$ cat src/rtl/rll_key_loader_if.sv
// Serial key-load bus between the secure key store and the RLL key loader.
// Handshake: a key bit transfers on a rising clk edge where bit_valid and bit_ready are both 1.
interface rll_key_loader_if #(
    parameter int KEY_W = 16
) ();
    logic             load_req;
    logic             zeroize;
    logic             bit_valid;
    logic             key_bit;
    logic             bit_ready;
    logic             busy;
    logic [KEY_W-1:0] key_out;
    logic             key_valid;
    logic             load_err;

    modport master (
        output load_req, zeroize, bit_valid, key_bit,
        input  bit_ready, busy, key_out, key_valid, load_err
    );

    modport slave (
        input  load_req, zeroize, bit_valid, key_bit,
        output bit_ready, busy, key_out, key_valid, load_err
    );
endinterface

$ cat src/rtl/rll_key_loader.sv
// Loads the logic-locking key serially (MSB first) into a shadow register, optionally checks
// even parity, and commits it to key_out in one step so the locked core never sees a partial key.
module rll_key_loader #(
    parameter int KEY_W     = 16,
    parameter bit PARITY_EN = 1'b1,
    parameter int TIMEOUT   = 255
) (
    input  logic                clk,
    input  logic                rst,
    rll_key_loader_if.slave     bus,
    output logic [2:0]          dbg_state
);
    localparam int CW = $clog2(KEY_W + 1);
    localparam int TW = $clog2(TIMEOUT + 1);
    localparam logic [CW-1:0] LAST_BIT = CW'(KEY_W - 1);
    localparam logic [TW-1:0] TMO_MAX  = TW'(TIMEOUT);

    typedef enum logic [2:0] {
        IDLE   = 3'd0,
        SHIFT  = 3'd1,
        PARITY = 3'd2,
        COMMIT = 3'd3,
        ERR    = 3'd4
    } state_t;

    state_t           state, state_nx;
    logic [KEY_W-1:0] shadow;
    logic [CW-1:0]    bit_cnt;
    logic [TW-1:0]    tmo_cnt;
    logic             accept;
    logic             tmo_hit;
    logic             par_bad;

    assign accept    = bus.bit_valid & bus.bit_ready;
    assign tmo_hit   = (tmo_cnt == TMO_MAX);
    assign par_bad   = (^shadow) ^ bus.key_bit;
    assign dbg_state = state;

    always_comb begin
        state_nx = state;
        case (state)
            IDLE: begin
                if (bus.load_req) state_nx = SHIFT;
            end
            SHIFT: begin
                if (accept) begin
                    if (bit_cnt == LAST_BIT) state_nx = PARITY_EN ? PARITY : COMMIT;
                end else if (tmo_hit) begin
                    state_nx = ERR;
                end
            end
            PARITY: begin
                if (accept)       state_nx = par_bad ? ERR : COMMIT;
                else if (tmo_hit) state_nx = ERR;
            end
            COMMIT:  state_nx = IDLE;
            ERR:     state_nx = IDLE;
            default: state_nx = IDLE;
        endcase
        if (bus.zeroize) state_nx = IDLE;
    end

    // bit_ready/busy are registered from the next state so they line up with the state register.
    always_ff @(posedge clk or posedge rst) begin
        if (rst) begin
            state         <= IDLE;
            shadow        <= '0;
            bit_cnt       <= '0;
            tmo_cnt       <= '0;
            bus.key_out   <= '0;
            bus.key_valid <= 1'b0;
            bus.load_err  <= 1'b0;
            bus.bit_ready <= 1'b0;
            bus.busy      <= 1'b0;
        end else begin
            state         <= state_nx;
            bus.bit_ready <= (state_nx == SHIFT) || (state_nx == PARITY);
            bus.busy      <= (state_nx != IDLE);
            if (bus.zeroize) begin
                shadow        <= '0;
                bit_cnt       <= '0;
                tmo_cnt       <= '0;
                bus.key_out   <= '0;
                bus.key_valid <= 1'b0;
                bus.load_err  <= 1'b0;
            end else begin
                case (state)
                    IDLE: begin
                        if (bus.load_req) begin
                            shadow        <= '0;
                            bit_cnt       <= '0;
                            tmo_cnt       <= '0;
                            bus.key_valid <= 1'b0;
                            bus.load_err  <= 1'b0;
                        end
                    end
                    SHIFT, PARITY: begin
                        if (accept) begin
                            if (state == SHIFT) begin
                                shadow  <= {shadow[KEY_W-2:0], bus.key_bit};
                                bit_cnt <= bit_cnt + 1'b1;
                            end
                            tmo_cnt <= '0;
                        end else if (!tmo_hit) begin
                            tmo_cnt <= tmo_cnt + 1'b1;
                        end
                    end
                    COMMIT: begin
                        bus.key_out   <= shadow;
                        bus.key_valid <= 1'b1;
                    end
                    ERR: begin
                        bus.key_out   <= '0;
                        bus.key_valid <= 1'b0;
                        shadow        <= '0;
                        bus.load_err  <= 1'b1;
                    end
                    default: ;
                endcase
            end
        end
    end
endmodule

$ cat src/flat_wrapper.sv
// flat-port wrapper written by rule: the top's interface ports become plain ports
module rll_key_loader_flat 
#(
    parameter int KEY_W     = 16,
    parameter bit PARITY_EN = 1'b1,
    parameter int TIMEOUT   = 255
)
  (clk, rst, dbg_state, bus_load_req, bus_zeroize, bus_bit_valid, bus_key_bit, bus_bit_ready, bus_busy, bus_key_out, bus_key_valid, bus_load_err);
  rll_key_loader_if #(.KEY_W(KEY_W)) bus_i ();
  input  logic clk;
  input  logic rst;
  output logic [2:0] dbg_state;
  input wire logic [$bits(bus_i.load_req)-1:0] bus_load_req;
  input wire logic [$bits(bus_i.zeroize)-1:0] bus_zeroize;
  input wire logic [$bits(bus_i.bit_valid)-1:0] bus_bit_valid;
  input wire logic [$bits(bus_i.key_bit)-1:0] bus_key_bit;
  output wire logic [$bits(bus_i.bit_ready)-1:0] bus_bit_ready;
  output wire logic [$bits(bus_i.busy)-1:0] bus_busy;
  output wire logic [$bits(bus_i.key_out)-1:0] bus_key_out;
  output wire logic [$bits(bus_i.key_valid)-1:0] bus_key_valid;
  output wire logic [$bits(bus_i.load_err)-1:0] bus_load_err;
  assign bus_i.load_req = bus_load_req;
  assign bus_i.zeroize = bus_zeroize;
  assign bus_i.bit_valid = bus_bit_valid;
  assign bus_i.key_bit = bus_key_bit;
  assign bus_bit_ready = bus_i.bit_ready;
  assign bus_busy = bus_i.busy;
  assign bus_key_out = bus_i.key_out;
  assign bus_key_valid = bus_i.key_valid;
  assign bus_load_err = bus_i.load_err;
  rll_key_loader #(.KEY_W(KEY_W), .PARITY_EN(PARITY_EN), .TIMEOUT(TIMEOUT)) u_core (.clk(clk), .rst(rst), .bus(bus_i), .dbg_state(dbg_state));
endmodule
$ cat config.mk
export PLATFORM = ihp-sg13g2
export DESIGN_NAME = rll_key_loader_flat
export DESIGN_NICKNAME = d
export VERILOG_FILES = /design/src/rtl/rll_key_loader_if.sv /design/src/rtl/rll_key_loader.sv /design/src/flat_wrapper.sv
export SDC_FILE = /design/constraint.sdc
export NUM_CORES = 1
export LEC_CHECK = 0
export BUFFER_PORTS_ARGS = -buffer_cell sg13g2_buf_4
export CORE_MARGIN = 20
export CORE_UTILIZATION = 63
export DETAILED_ROUTE_END_ITERATION = 10
export PLACE_DENSITY = 0.95
export SLEW_MARGIN = 0
export SYNTH_ARGS = -nofsm -noshare
export SYNTH_HDL_FRONTEND = slang
export SYNTH_SLANG_ARGS = --single-unit
$ cat constraint.sdc
create_clock -name clk -period 4.4 [get_ports clk]
set_clock_uncertainty 0.05 [all_clocks]
set_input_delay 0.88 -clock clk [delete_from_list [all_inputs] [get_ports clk]]
set_output_delay 0.88 -clock clk [all_outputs]
set_load 0.03 [all_outputs]
---- After elaboration in Yosys (flattened, before gate mapping) ----
Index checks and enable logic that the tools add are counted.
operators by class
  add/subtract/negate cells ............... 2
  equal/unequal tests ..................... 12
  multiplexer cells ....................... 30
  bitwise logic cells ..................... 2
  reductions and logical operators ........ 15
operators by type and width
  cell                                                   count
  two-way mux 16 bit                                     5
  case mux 16 bit (3 select lines)                       1
  two-way mux 8 bit                                      4
  case mux 16 bit (2 select lines)                       1
  two-way mux 3 bit                                      7
  two-way mux 5 bit                                      4
  case mux 8 bit (2 select lines)                        1
  XOR reduction 16 bit                                   1
  nonzero test 3 bit                                     4
  case mux 5 bit (2 select lines)                        1
  equality test 3 x 2 -> 1 bit, second input constant    3
  case mux 3 bit (3 select lines)                        1
  adder 8 x 1 -> 8 bit, second input constant            1
  equality test 8 bit, second input constant             1
  AND reduction 4 bit                                    2
  nonzero test 4 bit                                     2
  equality test 3 x 1 -> 1 bit, second input constant    2
  inequality test 3 x 2 -> 1 bit, second input constant  2
  adder 5 x 1 -> 5 bit, second input constant            1
  equality test 5 x 4 -> 1 bit, second input constant    1
  inequality test 4 x 3 -> 1 bit, second input constant  1
  AND reduction 2 bit                                    2
  equality test 3 bit, second input constant             1
  zero test 3 bit                                        1
  9 further kinds                                        11
storage, ports and cells
  bits in registers ....................... 52
  input port bits ......................... 6
  output and inout bits ................... 23
  word-level logic and storage cells ...... 70

---- Depth between registers and ports, before layout ----
  word-level depth ........................ 8
  depth in mapped cells ................... 9
  gate-level depth less buffers ........... 6

---- Worst setup path after synthesis ----
No wires, ideal clock.
  path kind ............................... input port to flip-flop
  from .................................... input bus_key_bit
  to ...................................... register u_core.bus.busy (netlist name)
  arrival ................................. 1.633 ns
  path slack .............................. 2.595 ns
  stages .................................. 6
  path buffers ............................ 0
  cell sequence ........................... xnor2_1 xnor2_1 xnor2_1 xor2_1 mux2_2 nand4_1
between the ends
  cells in the longest elaborated chain, start to end .. 6
ends and longest elaborated chain
  item                             line                  text
  start: declaration               flat_wrapper.sv:16    input wire logic [$bits(bus_i.key_bit)-1:0] bus_key_bit;
  bitwise XOR 1 bit                rll_key_loader.sv:36  assign par_bad = (^shadow) ^ bus.key_bit;
  two-way mux 3 bit (2 in series)  rll_key_loader.sv:53  if (accept) state_nx = par_bad ? ERR : COMMIT;
  case mux 3 bit (3 select lines)  rll_key_loader.sv:41  case (state)
  two-way mux 3 bit                rll_key_loader.sv:60  if (bus.zeroize) state_nx = IDLE;
  nonzero test 3 bit               rll_key_loader.sv:78  bus.busy <= (state_nx != IDLE);
Every way passes these cells.
A chain may end at the register's enable or synchronous reset.

---- Final worst setup path ----
  from .................................... input bus_bit_valid
  to ...................................... register u_core.shadow[1]
between the ends
  cells in the longest elaborated chain, start to end .. 3
ends and longest elaborated chain
  item                                             line                   text
  start: declaration                               flat_wrapper.sv:15     input wire logic [$bits(bus_i.bit_valid)-1:0] bus_bit_valid;
  AND 1 bit                                        rll_key_loader.sv:34   assign accept = bus.bit_valid & bus.bit_ready;
  inequality test 3 x 2 -> 1 bit (no source line)  n/a
  AND reduction 4 bit (no source line)             n/a
  end signal: assignment                           rll_key_loader.sv:100  shadow <= {shadow[KEY_W-2:0], bus.key_bit};
  end: declaration                                 rll_key_loader.sv:27   logic [KEY_W-1:0] shadow;
Every way passes these cells.

==> impl_metrics.yaml <==
run_status:
  outcome: "finished clean"
synth:
  ys_types: 25
  ys.flop_type: "dfrbpq_1"
  yosysWarnings: 1
  ys_ff_latch: 52
  synth_nets: 310
  synthTopCellsByArea: "dfrbpq_1, a21oi_1, o21ai_1"
  synth_top_area_share_pct: 53.1
  synth_area_um2: 4800
  synth_area_leader_cell: "dfrbpq_1"
  seq_area_frac_synth_pct: 53.1
  postSynthCellCount: 304
  synth.avg_cell_area_um2: 15.8
pwr:
  vdd_drop_max_uv: 2020
  p_per_area_nw_per_um2: 162
  leakagePower_nw: 145
clock_tree:
  clockRootBuffer: "buf_4"
  cts_setup_buffers: 0
  clock_sinks: 52
  h-tree-depth: 3
  post_cts_resized: 0
  clockBufferDepth: 2
  ctsHoldBuffers: 0
  clk_latency_ns: 0.23
  cts_tree: "done"
  path_clk_slew_ns: 0.05
  cts_inserted_buffers: 9
place:
  io_buffers: 28
  place.gp.congestion: 0.465
  hpwl_mm: 6.22
  place_worst_setup_slack_ns: 2.26
min_path:
  hp-class: "reg -> reg"
setup_path:
  path_max_fanout: 8
  endpoint_kind: "register"
  worstSetupPathType: "in -> reg"
  critPathRequiredTime_ns: 4.46
  reg2reg_setup_slack_ns: 2.80
  setup.worst_path.start_class: "input pin"
  crit_arrival_ns: 1.98
final_layout:
  layout.nets: 357
  syn_to_final_growth_pct: 12.4
  diodes: 0
  fillers: 314
  drive_above_1_share_pct: 11.0
timing:
  hold_viol: 0
  relSlewSlack_pct: 88.5
  fmax_mhz: 519
  drv_fanout: 0
  fin_crit_sh_pct: 43.7
  final.setup.worst_slack_ns: 2.48
  fin_tns_setup_ns: 0
  finalMaxSlewViolations: 0
  rsz0062_at_grt: "false"
  tightest_slew_ns: 0.288
  setup_viol: 0
  min_period_ns: 1.92
floorplan:
  taps: 0
  die_y_um: 127
  io_pins: 29
  row_count: 22
  initial_core_util_pct: 66.4
  fp.dieArea_um2: 16200
  core_area_um2: 7220
  fp.dieW_um: 127
global_route:
  grt_pass1_vias: 2156
  antenna_found_initial: 0
  grt_pass1_wl_mm: 13.2
  grt_max_degree: 9
  grt-ovfl-total: 0
  grt_usage_pct: 7.23
routing:
  antenna_left: 0
  wl_per_cell_um: 22.8
  dr.pass1.iters: 5
  routed_via_density: 6.30
  drt_wl_total_mm: 8.06
  via_count: 2225
  first_iter_violations: 160
  drc: 0
run:
  drv_cap: 0
## state kept, by name, summed over array words and instances (netlist names)
register and cells:
u_core.dbg_state 3, u_core.bus.key_out 16, u_core.bit_cnt 5, u_core.bus.busy 1, u_core.tmo_cnt 8, u_core.shadow 16
u_core.bus.key_valid 1, u_core.bus.bit_ready 1, u_core.bus.load_err 1
## critical path, stage by stage
cell and delay [ns]:
buf_4 0.07, and2_1 0.16, a21oi_1 0.10, o21ai_1 0.18, buf_1 0.20, buf_1 0.20, nand3_1 0.14, o21ai_1 0.05
## kinds of logic (layout without fill, tap and decap cells)
kind of cell              after synthesis  in the layout  share of synthesized area (%)
muxes                                   2              2                          0.794
and+or+nand+nor                       109            109                           18.6
DFF                                    52             52                           53.1
xor gates and xnor gates               19             19                           5.75
AOI/OAI and AO/OA                      83             83                           16.3
buffers and inverters                  39             88                           5.48
## cells in the mapped netlist (all sizes together), types with 4 or more instances
library cell	count
a21o	4
a21oi	37
a22oi	7
buf	16
dfrbpq	52
inv	23
nand2	43
nand2b	5
nand3	25
nor2	18
nor2b	5
o21ai	35
xnor2	15
xor2	4
## placed cells by master, fill, tap and decap left out, drive strengths merged
cell and instances:
xnor2 15, nand4 3, nand2 43, or2 3, nand2b 5, a22oi 7
a21oi 37, buf 61, nor3 2, and3 1, and2 3, nor2b 5
a21o 4, o21ai 35, mux2 2, dfrbpq 52, nor2 18, xor2 4
nand3b 1, inv 27, nand3 25
## metal layers
layer   track usage (%)  vias up  part of all wire (%)  wire length, um
Metal1                -     1153                     -                -
Metal2             19.2     1001                    54             4380
Metal4            0.118        0                   3.5              280
Metal5                0        -                     0                0
Metal3             10.7       71                    42             3390
## metrics by stage
step           util [%]  total power, mW  std cells  hold slack, ns  area (um2)
2_1_floorplan         -            0.688        304           0.219        4800
3_3_place_gp       72.6            0.701        340           0.234        5240
3_5_place_dp       72.6            0.702        340           0.239        5240
4_1_cts            74.7            0.875        353           0.253        5390
5_1_grt            74.7            0.896        353           0.265        5390
6_report           74.7            0.871        353           0.254        5390
## worst paths after layout
check | endpoint | start | cells after the start
max | u_core.shadow[1]$_DFFE_PP0P_ | bus_bit_valid | 8
min | u_core.tmo_cnt[7]$_DFFE_PP0P_ | u_core.tmo_cnt[7]$_DFFE_PP0P_ | 2
max reg2reg | u_core.shadow[10]$_DFFE_PP0P_ | u_core.dbg_state[1]$_DFF_PP0_ | 7
min reg2reg | u_core.tmo_cnt[7]$_DFFE_PP0P_ | u_core.tmo_cnt[7]$_DFFE_PP0P_ | 2
max in group asynchronous | u_core.shadow[4]$_DFFE_PP0P_ | rst | 5
min in group asynchronous | u_core.bit_cnt[2]$_DFFE_PP0P_ | rst | 2
## final cells by class
type	count	area (um2)	share of cell area [%]
Clock buffer	9	131	2.42
Clock inverter	4	21.8	0.404
Inverter	23	125	2.32
Multi-Input combinational cell	213	1990	36.9
Sequential cell	52	2550	47.2
Timing Repair Buffer	52	581	10.8
## power by group
part	switching, mW	internal (mW)	total, mW
registers	0.00284	0.641	0.644
logic	0.0320	0.0171	0.0491
clock network	0.0997	0.0782	0.178
total	0.135	0.737	0.871
No activity file was read; power rests on OpenSTA's default activity.
